File: config.mk
export PLATFORM = asap7
export DESIGN_NAME = inst_fetch
export DESIGN_NICKNAME = d
export VERILOG_FILES = /design/src/rtl/inst_fetch_pkg.sv /design/src/rtl/inst_fetch_buffer.sv /design/src/rtl/inst_fetch.sv
export SDC_FILE = /design/constraint.sdc
export NUM_CORES = 1
export LEC_CHECK = 0
export BUFFER_PORTS_ARGS = -buffer_cell BUFx2_ASAP7_75t_R
export CAP_MARGIN = 10
export CORE_MARGIN = 1
export CORE_UTILIZATION = 25
export CORNER = TC
export DETAILED_ROUTE_END_ITERATION = 10
export GPL_ROUTABILITY_DRIVEN = 0
export HOLD_SLACK_MARGIN = 12.0
export PLACE_DENSITY = 0.48
export SLEW_MARGIN = 20
export SYNTH_ARGS = -nofsm -noshare
export SYNTH_HDL_FRONTEND = slang
export SYNTH_SLANG_ARGS = --single-unit
File: constraint.sdc
# times in ps, capacitances in fF
create_clock -name clk -period 430 [get_ports clk]
set_input_delay 43 -clock clk [delete_from_list [all_inputs] [get_ports clk]]
set_output_delay 43 -clock clk [all_outputs]
set_load 0.5 [all_outputs]
File: src/rtl/inst_fetch_pkg.sv
// +-----------------------------------------------------------------------------
// | Module      : inst_fetch_pkg
// | Description : Shared bus widths, reset PC and fetch-entry type for the fetch stage.
// | Revision    : 1.0 - initial release
// +-----------------------------------------------------------------------------
`default_nettype none

`ifndef ADDR_BUS
`define ADDR_BUS 31:0
`endif
`ifndef DATA_BUS
`define DATA_BUS 31:0
`endif
`ifndef MEM_SEL_BUS
`define MEM_SEL_BUS 3:0
`endif
`ifndef INIT_PC
`define INIT_PC 32'h0000_1000
`endif
`ifndef FETCH_ENTRY_W
`define FETCH_ENTRY_W 64
`endif

package inst_fetch_pkg;

  localparam int unsigned c_ADDR_W  = 32;
  localparam int unsigned c_DATA_W  = 32;
  localparam int unsigned c_ENTRY_W = `FETCH_ENTRY_W;

  typedef struct packed {
    logic [c_ADDR_W-1:0] pc;
    logic [c_DATA_W-1:0] inst;
  } fetch_entry_t;

  // Redirect targets are forced onto a word boundary.
  function automatic logic [c_ADDR_W-1:0] align_pc(input logic [c_ADDR_W-1:0] a);
    return {a[c_ADDR_W-1:2], 2'b00};
  endfunction

endpackage

`default_nettype wire

File: src/rtl/inst_fetch_buffer.sv
// +-----------------------------------------------------------------------------
// | Module      : fetch_buffer
// | Description : Synchronous FIFO holding fetched {pc, inst} entries; clear wins.
// | Revision    : 1.0 - initial release
// +-----------------------------------------------------------------------------
`default_nettype none

module fetch_buffer #(
  parameter int DEPTH = 2,
  parameter int WIDTH = 64,
  localparam int PTR_W = $clog2(DEPTH),
  localparam int CNT_W = PTR_W + 1
) (
  input  logic             clk,
  input  logic             rst,
  input  logic             clear,
  input  logic             push,
  input  logic [WIDTH-1:0] push_data,
  input  logic             pop,
  output logic [CNT_W-1:0] count,
  output logic             empty,
  output logic             full,
  output logic [WIDTH-1:0] head
);

  localparam logic [CNT_W-1:0] c_DEPTH = CNT_W'(DEPTH);

  logic [WIDTH-1:0] r_mem [DEPTH];
  logic [PTR_W-1:0] r_rd_ptr;
  logic [PTR_W-1:0] r_wr_ptr;
  logic [CNT_W-1:0] r_count;
  logic             w_do_push;
  logic             w_do_pop;

  assign empty = (r_count == '0);
  assign full  = (r_count == c_DEPTH);
  assign count = r_count;
  assign head  = r_mem[r_rd_ptr];

  // A push into a full buffer is only taken when the head leaves in the same cycle.
  assign w_do_pop  = pop && !clear && !empty;
  assign w_do_push = push && !clear && (!full || w_do_pop);

  always_ff @(posedge clk or negedge rst) begin
    if (!rst) begin
      r_rd_ptr <= '0;
      r_wr_ptr <= '0;
      r_count  <= '0;
    end else if (clear) begin
      r_rd_ptr <= '0;
      r_wr_ptr <= '0;
      r_count  <= '0;
    end else begin
      if (w_do_push) r_wr_ptr <= r_wr_ptr + PTR_W'(1);
      if (w_do_pop)  r_rd_ptr <= r_rd_ptr + PTR_W'(1);
      case ({w_do_push, w_do_pop})
        2'b10:   r_count <= r_count + CNT_W'(1);
        2'b01:   r_count <= r_count - CNT_W'(1);
        default: r_count <= r_count;
      endcase
    end
  end

  always_ff @(posedge clk) begin
    if (w_do_push) r_mem[r_wr_ptr] <= push_data;
  end

endmodule

`default_nettype wire

File: src/rtl/inst_fetch.sv
// +-----------------------------------------------------------------------------
// | Module      : inst_fetch
// | Description : Fetch stage: owns the PC, issues ROM reads, buffers returned words.
// |               Optional IF_PERF_CNT_EN adds fetch/stall performance counters.
// | Revision    : 1.0 - initial release
// +-----------------------------------------------------------------------------
`default_nettype none

module inst_fetch
  import inst_fetch_pkg::*;
#(
  parameter int BUF_DEPTH = 2,
  parameter int PC_STEP   = 4
) (
  input  logic                clk,
  input  logic                rst,
  output logic                rom_en,
  output logic [`MEM_SEL_BUS] rom_write_en,
  output logic [`ADDR_BUS]    rom_addr,
  output logic [`DATA_BUS]    rom_write_data,
  input  logic [`DATA_BUS]    rom_read_data,
  input  logic                flush,
  input  logic [`ADDR_BUS]    flush_pc,
  input  logic                inst_ready,
  output logic                inst_valid,
  output logic [`DATA_BUS]    inst,
  output logic [`ADDR_BUS]    inst_pc
`ifdef IF_PERF_CNT_EN
  ,
  output logic [31:0]         perf_fetch_cnt,
  output logic [31:0]         perf_stall_cnt
`endif
);

  localparam int                 c_CNT_W   = $clog2(BUF_DEPTH) + 1;
  localparam logic [c_CNT_W:0]   c_DEPTH   = (c_CNT_W + 1)'(BUF_DEPTH);
  localparam logic [c_ADDR_W-1:0] c_PC_STEP = c_ADDR_W'(PC_STEP);

  logic [c_ADDR_W-1:0] r_pc;
  logic [c_ADDR_W-1:0] r_inflight_pc;
  logic                r_run;
  logic                r_inflight;
  logic                r_kill;

  logic [c_CNT_W-1:0]  w_count;
  logic [c_CNT_W:0]    w_occupancy;
  logic                w_empty;
  logic                w_full;
  logic                w_pop;
  logic                w_push;
  logic                w_issue;
  fetch_entry_t        w_head;
  fetch_entry_t        w_push_entry;

  assign w_pop       = inst_valid && inst_ready;
  // Credit: buffered entries plus the outstanding response must leave room.
  assign w_occupancy = {1'b0, w_count} + {{c_CNT_W{1'b0}}, r_inflight};
  assign w_issue     = r_run && !flush && ((w_occupancy < c_DEPTH) || w_pop);
  assign w_push      = r_inflight && !r_kill;

  assign w_push_entry.pc   = r_inflight_pc;
  assign w_push_entry.inst = rom_read_data;

  assign rom_en         = w_issue;
  assign rom_addr       = r_pc;
  assign rom_write_en   = '0;
  assign rom_write_data = '0;

  assign inst_valid = !w_empty;
  assign inst       = inst_valid ? w_head.inst : '0;
  assign inst_pc    = inst_valid ? w_head.pc   : '0;

  fetch_buffer #(
    .DEPTH (BUF_DEPTH),
    .WIDTH (c_ENTRY_W)
  ) u_fetch_buffer (
    .clk       (clk),
    .rst       (rst),
    .clear     (flush),
    .push      (w_push),
    .push_data (w_push_entry),
    .pop       (w_pop),
    .count     (w_count),
    .empty     (w_empty),
    .full      (w_full),
    .head      (w_head)
  );

  always_ff @(posedge clk or negedge rst) begin
    if (!rst) begin
      r_pc          <= `INIT_PC;
      r_inflight_pc <= '0;
      r_run         <= 1'b0;
      r_inflight    <= 1'b0;
      r_kill        <= 1'b0;
    end else begin
      r_run  <= 1'b1;
      r_kill <= flush;
      if (flush) begin
        r_pc       <= align_pc(flush_pc);
        r_inflight <= 1'b0;
      end else begin
        r_inflight <= w_issue;
        if (w_issue) begin
          r_pc          <= r_pc + c_PC_STEP;
          r_inflight_pc <= r_pc;
        end
      end
    end
  end

`ifdef IF_PERF_CNT_EN
  logic [31:0] r_fetch_cnt;
  logic [31:0] r_stall_cnt;

  // Saturating counters; a redirect does not clear them.
  always_ff @(posedge clk or negedge rst) begin
    if (!rst) begin
      r_fetch_cnt <= '0;
      r_stall_cnt <= '0;
    end else begin
      if (w_pop && (r_fetch_cnt != 32'hFFFF_FFFF))
        r_fetch_cnt <= r_fetch_cnt + 32'd1;
      if (inst_valid && !inst_ready && (r_stall_cnt != 32'hFFFF_FFFF))
        r_stall_cnt <= r_stall_cnt + 32'd1;
    end
  end

  assign perf_fetch_cnt = r_fetch_cnt;
  assign perf_stall_cnt = r_stall_cnt;
`endif

  logic w_unused;
  assign w_unused = w_full;

endmodule

`default_nettype wire

## Yosys cells after proc, flatten, opt, wreduce, memory -nomap -nowiden

Memory sizes are Yosys's and may differ from the RTL's.
Cells that the tools add are included.
Widths: inputs -> output; s select.

- Add/sub/neg operators: 6
- Order comparisons: 1
- Equal/unequal tests: 3
- Mux-type cells: 13
- Bitwise gates (word level): 1
- Reduce and logical (&&, ||, !) cells: 20

Operators by type and width:

| kind | count |
|---|---|
| $mux 32 | 4 |
| $add 32x3->32 const B | 1 |
| $logic_and 1x1->1 | 8 |
| $mux 1 | 7 |
| $reduce_bool 2->1 | 3 |
| $eq 2x2->1 const B | 2 |
| $logic_not 1->1 | 4 |
| $pmux 2 s2 | 1 |
| $add 2x1->3 | 1 |
| $lt 3x2->1 const B | 1 |
| $reduce_bool 3->1 | 1 |
| $add 1x1->1 const B | 2 |
| $add 2x1->2 const B | 1 |
| $eq 2x1->1 const B | 1 |
| $logic_not 2->1 | 1 |
| $logic_or 1x1->1 | 2 |
| $mux 2 | 1 |
| $reduce_and 2->1 | 1 |
| $sub 2x1->2 const B | 1 |
| $not 1->1 | 1 |

- Flip-flop bits (word level): 71
- Bits in writable memories: 128
- Bits of input ports: 68
- Output and inout bits: 134
- Word-level logic and storage cells: 53
- Memories: 1

Memory list:

| memory | words | width | rd ports | clocked after Yosys merged registers in | write ports | RTL line | RTL |
|---|---|---|---|---|---|---|---|
| u_fetch_buffer.r_mem | 2 | 64 | 1 | 0 | 1 | inst_fetch_buffer.sv:28 | `logic [WIDTH-1:0] r_mem [DEPTH];` |

## Logic depth before layout (Yosys ltp)

Gate-level depths: netlist of run 1.

- Depth after elaboration: 10
- Depth in mapped cells: 8
- Depth with buffers taken out: 6

## Modules after synthesis

Synthesis of run 1 repeated with hierarchy kept, for this count alone.

- Cell total of the unflattened synthesis: 1170
- Area, all modules: 154.912 um^2

Modules (own cells, without submodules):

| module | instances | cells each | area each (um^2) | sequential area each (um^2) |
|---|---|---|---|---|
| fetch_buffer | 1 | 663 | 91.373 | 38.841 |
| inst_fetch | 1 | 507 | 63.540 | 23.882 |

## Least setup slack after synthesis of run 1

OpenSTA, ideal clock, no wires.

- Kind: register to register
- From: register r_pc[6] (netlist: rom_addr[6])
- To: register r_pc[26] (netlist: rom_addr[26])
- Setup time: 8.6 ps
- Arrival time: 294.5 ps
- Path slack: 126.9 ps
- Stages on the path, launching flop included: 7
- Path buffers: 1
- Clock period less this slack: 303.1 ps
- Cells stage by stage: DFFASRHQNx1 > OR5x1 > BUFx6f > OR4x2 > OR4x1 > AO21x1 > AO221x2

- Word-level cells in the longest chain between the ends: 3

Ends and longest elaborated chain:

| item | RTL line | RTL |
|---|---|---|
| from (decl) | inst_fetch.sv:39 | `logic [c_ADDR_W-1:0] r_pc;` |
| from (signal assigned) | inst_fetch.sv:91 | `` r_pc <= `INIT_PC; `` |
| from (signal assigned) | inst_fetch.sv:100 | `r_pc <= align_pc(flush_pc);` |
| from (signal assigned) | inst_fetch.sv:105 | `r_pc <= r_pc + c_PC_STEP;` |
| $add 32x3->32 | inst_fetch.sv:105 |  |
| $mux 32 | inst_fetch.sv:104 | `if (w_issue) begin` |
| $mux 32 | inst_fetch.sv:99 | `if (flush) begin` |

No other way between the ends. The select of a mux whose other input is x is not followed.
A chain may end at the register's enable or synchronous reset.

## Worst setup path after layout of run 1

- From: register u_fetch_buffer.r_count[0] (netlist: u_fetch_buffer.count[0])
- To: output port rom_en

- Word-level cells in the longest chain between the ends: 5

Ends and longest elaborated chain:

| item | RTL line | RTL |
|---|---|---|
| from (decl) | inst_fetch_buffer.sv:31 | `logic [CNT_W-1:0] r_count;` |
| from (signal assigned) | inst_fetch_buffer.sv:57 | `2'b10: r_count <= r_count + CNT_W'(1);` |
| from (signal assigned) | inst_fetch_buffer.sv:58 | `2'b01: r_count <= r_count - CNT_W'(1);` |
| from (signal assigned) | inst_fetch_buffer.sv:59 | `default: r_count <= r_count;` |
| branches (longest 3 deep; another with $add 2x1->3) | n/a |  |
| $logic_or 1x1->1 * | inst_fetch.sv:58 | `assign w_issue = r_run && !flush && ((w_occupancy < c_DEPTH) \|\| w_pop);` |
| $logic_and 1x1->1 * | inst_fetch.sv:58 |  |
| to (decl) | inst_fetch.sv:17 | `output logic rom_en,` |

Every way passes the cells marked *.

==> impl_metrics.py, run 1 <==
metrics = {
    "clock_network": {
        "cts_made_buffers": 17,
        "ctsResizeCount": 0,
        "cts.clk_slew.worst_paths_ps": 15,
        "post_cts_hold_buffer_count": 143,
        "h-tree-depth": 4,
        "clockBufferDepth": 2,
        "post-cts-setup-buffers": 0,
        "tritoncts_clock_tree": "done",
        "cts_num_sinks": 191,
        "root_buffer": "BUFx8_ASAP7_75t_R",
        "clock_latency_of_the_later_clocked_register_in_the_worst_skew_pair_ps": 82,
    },
    "global_routing": {
        "grt_max_degree": 75,
        "groute.usage.overall": 0.0645,
        "grt-ovfl-total": 0,
        "wire_length_of_the_first_global_routing_pass_um": 4990,
        "first_global_vias": 9101,
    },
    "sta": {
        "grt_setup_unrepaired": "false",
        "setup_viol": 0,
        "fin_crit_ps": 387,
        "max_slew_headroom": 0.401,
        "timing_hold_violations_final": 0,
        "max_slew_violation_total_from_the_final_report": 0,
        "final.period_utilization": 0.899,
        "timing.clock.skew_ps": 7.08,
        "transition_time_at_the_pin_with_the_least_slew_margin_ps": 192,
        "max_freq_ghz": 2.59,
        "final.hold.worst_slack_ps": 15.8,
        "finalSetupTns_ps": 0,
    },
    "synth": {
        "synthArstFlopShare": 0.351,
        "synth.lib_cells_used.distinct": 36,
        "synth-main-ff-cell": "DFFHQNx1_ASAP7_75t_R",
        "yosysSeqAreaShare": 0.463,
        "synthesis.yosys.warnings": 1,
        "synth_seq_cells": 191,
        "cell_with_the_most_instances_after_synthesis": "DFFHQNx1_ASAP7_75t_R",
        "synth_top_area_frac": 0.272,
        "post_synth_main_area_contributors": "DFFHQNx1_ASAP7_75t_R 27%, DFFASRHQNx1_ASAP7_75t_R 19%, NAND2x1_ASAP7_75t_R 7.8%, AO21x1_ASAP7_75t_R 6.7%, BUFx2_ASAP7_75t_R 5.6%",
        "syn-instance-count": 1005,
        "post_synth.cell_area_avg_um2": 0.132,
        "netlist_area_um2": 133,
        "synth_area_leader_cell": "DFFHQNx1_ASAP7_75t_R",
        "synth_common_cells": "124 x DFFHQNx1_ASAP7_75t_R, 119 x NAND2x1_ASAP7_75t_R, 106 x INVx1_ASAP7_75t_R",
    },
    "min_path": {
        "hold_start": "flush",
        "timing.hold.worst.class": "input pin to flip-flop",
        "min_delay_worst_endpoint": "r_kill$_DFF_PN0_",
        "whs_path_depth": 2,
    },
    "setup_path": {
        "reg2reg_slack_ps": 65,
        "worstPathRequired_ps": 387,
        "critical_path.startpoint_type": "flip-flop",
        "cp_max_fo": 43,
        "cp-startpoint": "u_fetch_buffer.count[0]$_DFFE_PN0P_",
        "r2r_cells": 7,
        "crit_type": "flip-flop to primary output",
        "critical_path.endpoint_type": "primary output",
        "endpoint_of_the_lowest_slack_register_to_register_path": "u_fetch_buffer.r_mem[0][8]$_DFFE_PP_",
        "worstReg2RegStart": "u_fetch_buffer.count[1]$_DFFE_PN0P_",
        "worst-endpoint-arrival_ps": 344,
    },
    "layout": {
        "final-instance-count-excl-fill": 1540,
        "design.final.nets": 1425,
        "filler_cell_count": 2569,
        "drive_gt1_frac": 0.425,
        "finish.utilization": 0.319,
        "final_antenna_diode_count": 0,
        "areaGrowthSynthToFinish_pct": 26.6,
    },
    "detailed_routing": {
        "via_count": 9962,
        "dr_wl_m4_um": 295,
        "drt-m2-wl_um": 1450,
        "drt-vias-per-instance": 6.47,
        "drt_iter0_markers": 271,
        "drc": 0,
        "routed_wire_length_per_instance_um": 2.14,
        "routed-wl-m3_um": 1440,
        "wl_um": 3290,
        "pre_antenna_drt_iters": 4,
        "routed_antenna_nets": 0,
    },
    "floorplan": {
        "coreArea_um2": 528,
        "number_of_rows_created_at_floorplan": 85,
        "io_pins": 202,
        "die_w_um": 25.1,
        "die_area_um2": 628,
        "die_h_um": 25.1,
        "initial_core_util": 0.252,
    },
    "power": {
        "comb_power_share": 0.181,
        "switching_share": 0.278,
        "power.share.clock": 0.365,
        "p_int_mw": 1.16,
        "vdd_drop_max_mv": 2.74,
        "leakage_nw": 141,
        "power-per-cell-area_nw_per_um2": 9560,
        "switching_power_mw": 0.447,
        "seqPwrFrac": 0.454,
    },
    "job": {
        "cap_violations": 0,
    },
    "status": {
        "outcome": "finished clean",
    },
    "placement": {
        "dp.final_hpwl_um": 2240,
        "numPlacedInstances": 1350,
        "numPortBuffers": 159,
    },
}
layer usage:
layer  share of wire  global-route usage
M7                 0                   0
M4             0.090              0.0303
M6                 0                   0
M5             0.031              0.0184
M3              0.44               0.115
M2              0.44               0.154
metrics by stage:
stage / power (mW) / setup WS (ps) / instance area, um^2
floorplan: 0.946 / 127 / 138
global placement: 1.00 / 90.9 / 148
detailed placement: 1.00 / 87.0 / 148
CTS: 1.62 / 42.9 / 167
global route: 1.66 / 26.0 / 168
finish: 1.61 / 43.3 / 168
power groups by stage:
stage | Sequential, mW | Clock (mW) | Combinational (mW)
final | 0.731 | 0.588 | 0.291
after global placement | 0.745 | 0 | 0.257
after global routing | 0.737 | 0.617 | 0.311
after detailed placement | 0.745 | 0 | 0.258
after floorplan | 0.733 | 0 | 0.213
after CTS | 0.731 | 0.600 | 0.290
placed cells by master, fill, tap and decap left out, types with 10 or more instances in the layout:
cell type / count
BUFx16f_ASAP7_75t_R: 16
OR4x1_ASAP7_75t_R: 15
DFFHQNx1_ASAP7_75t_R: 124
TIEHIx1_ASAP7_75t_R: 68
AO21x1_ASAP7_75t_R: 102
BUFx3_ASAP7_75t_R: 10
AND2x2_ASAP7_75t_R: 73
OA211x2_ASAP7_75t_R: 64
AOI21x1_ASAP7_75t_R: 37
NAND2x1_ASAP7_75t_R: 119
DFFASRHQNx1_ASAP7_75t_R: 67
AO32x1_ASAP7_75t_R: 14
INVx1_ASAP7_75t_R: 106
OA21x2_ASAP7_75t_R: 61
TIELOx1_ASAP7_75t_R: 40
BUFx2_ASAP7_75t_R: 317
NOR2x1_ASAP7_75t_R: 45
OR3x1_ASAP7_75t_R: 16
sequential cells by signal (all words and copies together) (netlist names):
register	flops
u_fetch_buffer.r_mem	124
r_run	1
u_fetch_buffer.count	2
rom_addr	30
r_inflight	1
u_fetch_buffer.r_rd_ptr	1
r_kill	1
r_inflight_pc	30
u_fetch_buffer.r_wr_ptr	1
critical path: stages (launching register included):
cell and delay (ps):
DFFASRHQNx1_ASAP7_75t_R 88, OA21x2_ASAP7_75t_R 38, OAI21x1_ASAP7_75t_R 17, INVx2_ASAP7_75t_R 69, BUFx2_ASAP7_75t_R 42
layout make-up:
class	instances	area, um^2	share of cell area
Clock buffer	21	6.56	0.0390
Clock inverter	11	2.03	0.0120
Sequential cell	191	61.6	0.366
Tap cell	170	4.96	0.0294
Inverter	107	4.69	0.0279
Multi-Input combinational cell	598	58.8	0.349
Tie cell	108	4.72	0.0281
Timing Repair Buffer	334	25.1	0.149
worst max path at each step:
stage | to | slack, ps | depth (start not counted)
3_3_place_gp | u_fetch_buffer.r_mem[0][11]$_DFFE_PP_ | 91 | 5
5_1_grt | rom_en | 26 | 4
2_1_floorplan | rom_addr[26]$_DFFE_PN0P_ | 127 | 6
6_report | rom_en | 43 | 4
4_1_cts | rom_en | 43 | 4
3_5_place_dp | u_fetch_buffer.r_mem[0][8]$_DFFE_PP_ | 87 | 5
cell families after synthesis:
group           after synthesis  share of synthesized area
flops                       191                      0.463
other cells                   2                   0.000658
xor+xnor                      4                    0.00493
buf+inv                     214                     0.0948
simple gates                297                      0.202
compound gates              297                      0.235
Power figures use the tool's default switching activity.
==> run 2, diff against run 1 <==
BUFFER_PORTS_ARGS = -buffer_cell BUFx3_ASAP7_75t_R   (was -buffer_cell BUFx2_ASAP7_75t_R)
==> impl_metrics.py, run 2 (same netlist as run 1, synthesis figures left out) <==
metrics = {
    "status": {
        "outcome": "finished clean",
    },
    "floorplan": {
        "die_w_um": 25.1,
        "die_area_um2": 628,
        "io_pins": 202,
        "die_h_um": 25.1,
        "number_of_rows_created_at_floorplan": 85,
        "initial_core_util": 0.252,
        "coreArea_um2": 528,
    },
    "global_routing": {
        "grt-ovfl-total": 0,
        "grt_max_degree": 73,
        "groute.usage.overall": 0.0640,
        "wire_length_of_the_first_global_routing_pass_um": 4960,
        "first_global_vias": 9236,
    },
    "sta": {
        "final.hold.worst_slack_ps": 16.9,
        "max_freq_ghz": 2.56,
        "max_slew_violation_total_from_the_final_report": 0,
        "max_slew_headroom": 0.418,
        "grt_setup_unrepaired": "false",
        "finalSetupTns_ps": 0,
        "transition_time_at_the_pin_with_the_least_slew_margin_ps": 186,
        "final.period_utilization": 0.908,
        "fin_ws_ps": 39.7,
        "timing_hold_violations_final": 0,
        "fin_crit_ps": 390,
        "timing.clock.skew_ps": 7.48,
        "setup_viol": 0,
    },
    "clock_network": {
        "tritoncts_clock_tree": "done",
        "h-tree-depth": 4,
        "post-cts-setup-buffers": 0,
        "cts_num_sinks": 191,
        "clock_latency_of_the_later_clocked_register_in_the_worst_skew_pair_ps": 83,
        "cts_made_buffers": 17,
        "ctsResizeCount": 0,
        "root_buffer": "BUFx8_ASAP7_75t_R",
        "cts.clk_slew.worst_paths_ps": 15,
        "clockBufferDepth": 2,
        "post_cts_hold_buffer_count": 148,
    },
    "placement": {
        "dp.final_hpwl_um": 2190,
        "numPortBuffers": 159,
        "place_ws_ps": 96.5,
    },
    "detailed_routing": {
        "via_count": 9959,
        "drc": 0,
        "drt-vias-per-instance": 6.46,
        "pre_antenna_drt_iters": 4,
        "routed_antenna_nets": 0,
        "wl_um": 3250,
        "drt_iter0_markers": 233,
        "routed_wire_length_per_instance_um": 2.11,
    },
    "setup_path": {
        "critical_path.startpoint_type": "flip-flop",
        "worstPathRequired_ps": 387,
        "worst-endpoint-arrival_ps": 347,
        "cell_family_with_most_cp_delay": "buffers and inverters",
        "cp_slowest_stage_delay_ps": 89,
        "crit_type": "flip-flop to primary output",
        "worst-path-buf-inv": 2,
        "critical_path.cell_chain": "OA21x2 > OAI21x1 > INVx2 > BUFx3",
        "cp_max_fo": 43,
        "critical_path.endpoint_type": "primary output",
        "cpMaxStageDelayCell": "DFFASRHQNx1_ASAP7_75t_R",
    },
    "layout": {
        "top_register": "u_fetch_buffer.r_mem",
        "finish.utilization": 0.322,
        "design.final.nets": 1426,
        "final_antenna_diode_count": 0,
        "highest_count_cells_in_the_layout_ignoring_fill_and_taps": "167 x BUFx3_ASAP7_75t_R, 164 x BUFx2_ASAP7_75t_R, 124 x DFFHQNx1_ASAP7_75t_R, 119 x NAND2x1_ASAP7_75t_R, 106 x INVx1_ASAP7_75t_R",
        "drive_gt1_frac": 0.425,
        "final_common_cell": "BUFx3_ASAP7_75t_R",
        "areaGrowthSynthToFinish_pct": 27.7,
        "largest_register_ff_count": 124,
    },
    "power": {
        "design_power_total_mw": 1.59,
        "power-per-cell-area_nw_per_um2": 9360,
        "vdd_drop_max_mv": 3.18,
        "leakage_nw": 147,
    },
    "min_path": {
        "timing.hold.worst.class": "input pin to flip-flop",
    },
    "job": {
        "cap_violations": 0,
    },
}
run 2: stage by stage:
stage / instance area, um^2 / cells
3_5_place_dp: 150 / 1347
2_1_floorplan: 138 / 1111
4_1_cts: 169 / 1527
6_report: 170 / 1541
5_1_grt: 170 / 1541
3_3_place_gp: 150 / 1347
run 2: final cells by class:
class	count	area [um^2]
fillers	2487	358
flip-flops and latches	191	61.6
multi-input cells	598	58.8
repair buffers	335	27.3
clock buffers	22	6.27
well taps	170	4.96
tie cells	108	4.72
inverters	107	4.69
clock inverters	10	1.66
run 2: worst paths after layout:
| kind | start | to | slack, ps | cells after the start |
|---|---|---|---|---|
| worst max register to register | rom_addr[6]$_DFFE_PN0P_ | rom_addr[25]$_DFFE_PN0P_ | 79 | 6 |
| worst max-delay path | u_fetch_buffer.count[0]$_DFFE_PN0P_ | rom_en | 40 | 4 |
| worst min-delay path | rom_read_data[31] | u_fetch_buffer.r_mem[1][31]$_DFFE_PP_ | 17 | 4 |
| worst min register to register | u_fetch_buffer.r_mem[0][41]$_DFFE_PP_ | u_fetch_buffer.r_mem[0][41]$_DFFE_PP_ | 53 | 1 |
| max in group asynchronous | rst | r_inflight_pc[16]$_DFFE_PN0P_ | 295 | 5 |
| min in group asynchronous | rst | rom_addr[30]$_DFFE_PN0P_ | 20 | 4 |
run 2: power by group:
part | internal (mW) | switching [mW] | leakage [nW] | total [mW]
clock network | 0.323 | 0.235 | 11.2 | 0.558
logic | 0.174 | 0.128 | 95.5 | 0.302
registers | 0.654 | 0.0766 | 40.0 | 0.731
run 2: layer usage:
metal  wire (um)  up-vias  part of all wire  track usage
M7             0        -                 0            0
M6             0        0                 0            0
M5           105        0             0.032       0.0181
M4           343      113              0.11       0.0338
M3          1420      548              0.44        0.114
M2          1380     5391              0.43        0.150
M1             -     3907                 -            -
run 2: tightest hold or removal path: stages:
cell                delay, ps
BUFx2_ASAP7_75t_R          15
BUFx3_ASAP7_75t_R          17
AND2x2_ASAP7_75t_R         19
AO21x1_ASAP7_75t_R         17
==> run 3, diff against run 2 <==
BUFFER_PORTS_ARGS = -buffer_cell BUFx2_ASAP7_75t_R   (was -buffer_cell BUFx3_ASAP7_75t_R)
SYNTH_HIERARCHICAL = 1   (was default)
SYNTH_MINIMUM_KEEP_SIZE = 0   (was default)
==> impl_metrics.py, run 3 <==
metrics = {
    "layout": {
        "final_common_cell": "BUFx2_ASAP7_75t_R",
        "drive_gt1_frac": 0.449,
        "final_antenna_diode_count": 0,
        "largest_register_ff_count": 128,
        "areaGrowthSynthToFinish_pct": 20.4,
        "design.final.nets": 1593,
        "highest_count_cells_in_the_layout_ignoring_fill_and_taps": "340 x BUFx2_ASAP7_75t_R, 144 x INVx1_ASAP7_75t_R, 131 x AOI21x1_ASAP7_75t_R, 128 x DFFHQNx1_ASAP7_75t_R, 104 x NAND2x1_ASAP7_75t_R",
        "combined_area_of_the_multi_input_logic_cells_um2": 72.7,
        "finish.utilization": 0.305,
        "filler_cell_count": 2855,
        "top_register": "u_fetch_buffer/r_mem",
        "ff_latch_area_um2": 62.7,
    },
    "sta": {
        "grt_setup_unrepaired": "false",
        "max_slew_headroom": 0.499,
        "finalSetupTns_ps": 0,
        "fin_crit_ps": 395,
        "max_slew_violation_total_from_the_final_report": 0,
        "transition_time_at_the_pin_with_the_least_slew_margin_ps": 160,
        "setup_viol": 0,
        "timing_hold_violations_final": 0,
        "timing.clock.skew_ps": 9.18,
        "final.hold.worst_slack_ps": 17.3,
        "max_freq_ghz": 2.53,
        "final.period_utilization": 0.917,
    },
    "min_path": {
        "hold_start": "rom_read_data[30]",
        "timing.hold.worst.class": "input pin to flip-flop",
        "min_delay_worst_endpoint": "u_fetch_buffer/r_mem[0][30]$_DFFE_PP_",
        "whs_path_depth": 4,
    },
    "global_routing": {
        "groute.usage.overall": 0.0634,
        "grt_use_m2": 0.149,
        "first_global_vias": 10300,
        "wire_length_of_the_first_global_routing_pass_um": 5720,
        "groute.layer.m4.usage": 0.0236,
        "m3_demand_to_capacity_share_in_global_routing": 0.120,
        "grt_max_degree": 71,
        "grt-busiest-layer": "M2",
        "grt-ovfl-total": 0,
    },
    "power": {
        "leakage_nw": 147,
        "vdd_drop_max_mv": 3.29,
        "power-per-cell-area_nw_per_um2": 9790,
    },
    "detailed_routing": {
        "via_count": 11000,
        "drt-vias-per-instance": 6.37,
        "wl_um": 3800,
        "drc": 0,
        "routed_wire_length_per_instance_um": 2.21,
        "drt_iter0_markers": 128,
        "pre_antenna_drt_iters": 3,
        "routed_antenna_nets": 0,
    },
    "clock_network": {
        "cts_num_sinks": 195,
        "cts_made_buffers": 17,
        "clockBufferDepth": 2,
        "root_buffer": "BUFx8_ASAP7_75t_R",
        "cts.clk_slew.worst_paths_ps": 16,
        "tritoncts_clock_tree": "done",
        "clock_latency_of_the_later_clocked_register_in_the_worst_skew_pair_ps": 84,
        "h-tree-depth": 4,
        "ctsResizeCount": 0,
    },
    "floorplan": {
        "initial_core_util": 0.254,
        "coreArea_um2": 610,
        "io_pins": 202,
        "number_of_rows_created_at_floorplan": 91,
        "die_area_um2": 723,
        "die_w_um": 26.9,
        "die_h_um": 26.9,
    },
    "setup_path": {
        "worst-endpoint-arrival_ps": 352,
        "worstPathRequired_ps": 387,
        "r2r_cells": 7,
        "reg2reg_slack_ps": 57,
        "critical_path.endpoint_type": "primary output",
        "crit_type": "flip-flop to primary output",
        "endpoint_of_the_lowest_slack_register_to_register_path": "rom_addr[12]$_DFFE_PN1P_",
        "cp_max_fo": 65,
        "critical_path.startpoint_type": "flip-flop",
        "worstReg2RegStart": "rom_addr[3]$_DFFE_PN0P_",
    },
    "synth": {
        "syn-instance-count": 1169,
        "post_synth.cell_area_avg_um2": 0.132,
        "netlist_area_um2": 155,
        "synthesis.yosys.warnings": 33,
    },
    "job": {
        "cap_violations": 0,
    },
    "placement": {
        "dp.final_hpwl_um": 2380,
        "numPortBuffers": 161,
    },
    "status": {
        "outcome": "finished clean",
    },
}
## run 3: metal layers
layer	part of all wire	routed length [um]	up-vias
M1	-	-	4417
M2	0.43	1650	5989
M3	0.47	1780	442
M4	0.072	275	112
M5	0.026	97	0
M6	0	0	0
M7	0	0	-
## run 3: worst max-delay path by stage
stage               cells after the start                           startpoint                        to  slack [ps]
CTS                                     5  u_fetch_buffer/count[1]$_DFFE_PN0P_                    rom_en          12
global placement                        7  u_fetch_buffer/count[0]$_DFFE_PN0P_  rom_addr[14]$_DFFE_PN0P_          73
floorplan                               6              rom_addr[3]$_DFFE_PN0P_  rom_addr[20]$_DFFE_PN0P_         109
detailed placement                      7  u_fetch_buffer/count[1]$_DFFE_PN0P_  rom_addr[14]$_DFFE_PN0P_          70
global route                            5  u_fetch_buffer/count[1]$_DFFE_PN0P_               inst_pc[28]           9
finish                                  5  u_fetch_buffer/count[1]$_DFFE_PN0P_               inst_pc[28]          35
## run 3: per-stage QoR
step	cells	worst slack, ps	instance area (um^2)	total power [mW]
2_1_floorplan	1276	109	160	1.17
3_3_place_gp	1509	73.4	166	1.23
3_5_place_dp	1509	70.1	166	1.23
4_1_cts	1708	12.3	186	1.84
5_1_grt	1720	9.32	186	1.89
6_report	1720	35.5	186	1.83
## run 3: layout make-up
type | count | share of cell area
Inverter | 146 | 0.0346
Tie cell | 110 | 0.0258
Clock buffer | 25 | 0.0364
Tap cell | 182 | 0.0285
Multi-Input combinational cell | 699 | 0.390
Clock inverter | 7 | 0.00461
Sequential cell | 195 | 0.336
Timing Repair Buffer | 356 | 0.144
## run 3: report_power, final
group	switching, mW	internal [mW]
clock	0.231	0.340
sequential	0.0997	0.695
combinational	0.184	0.277
total	0.515	1.31
## run 3: critical path, stage by stage (launching register included)
cell,delay (ps)
DFFASRHQNx1_ASAP7_75t_R,81
AND2x2_ASAP7_75t_R,36
INVx2_ASAP7_75t_R,9
BUFx3_ASAP7_75t_R,69
AND2x2_ASAP7_75t_R,42
BUFx2_ASAP7_75t_R,18
## run 3: what timing repair did
item	in CTS	in global routing
setup buffers	0	0
setup endpoints to repair	0	1
endpoints found under the hold margin	131	12
hold buffers	167	11
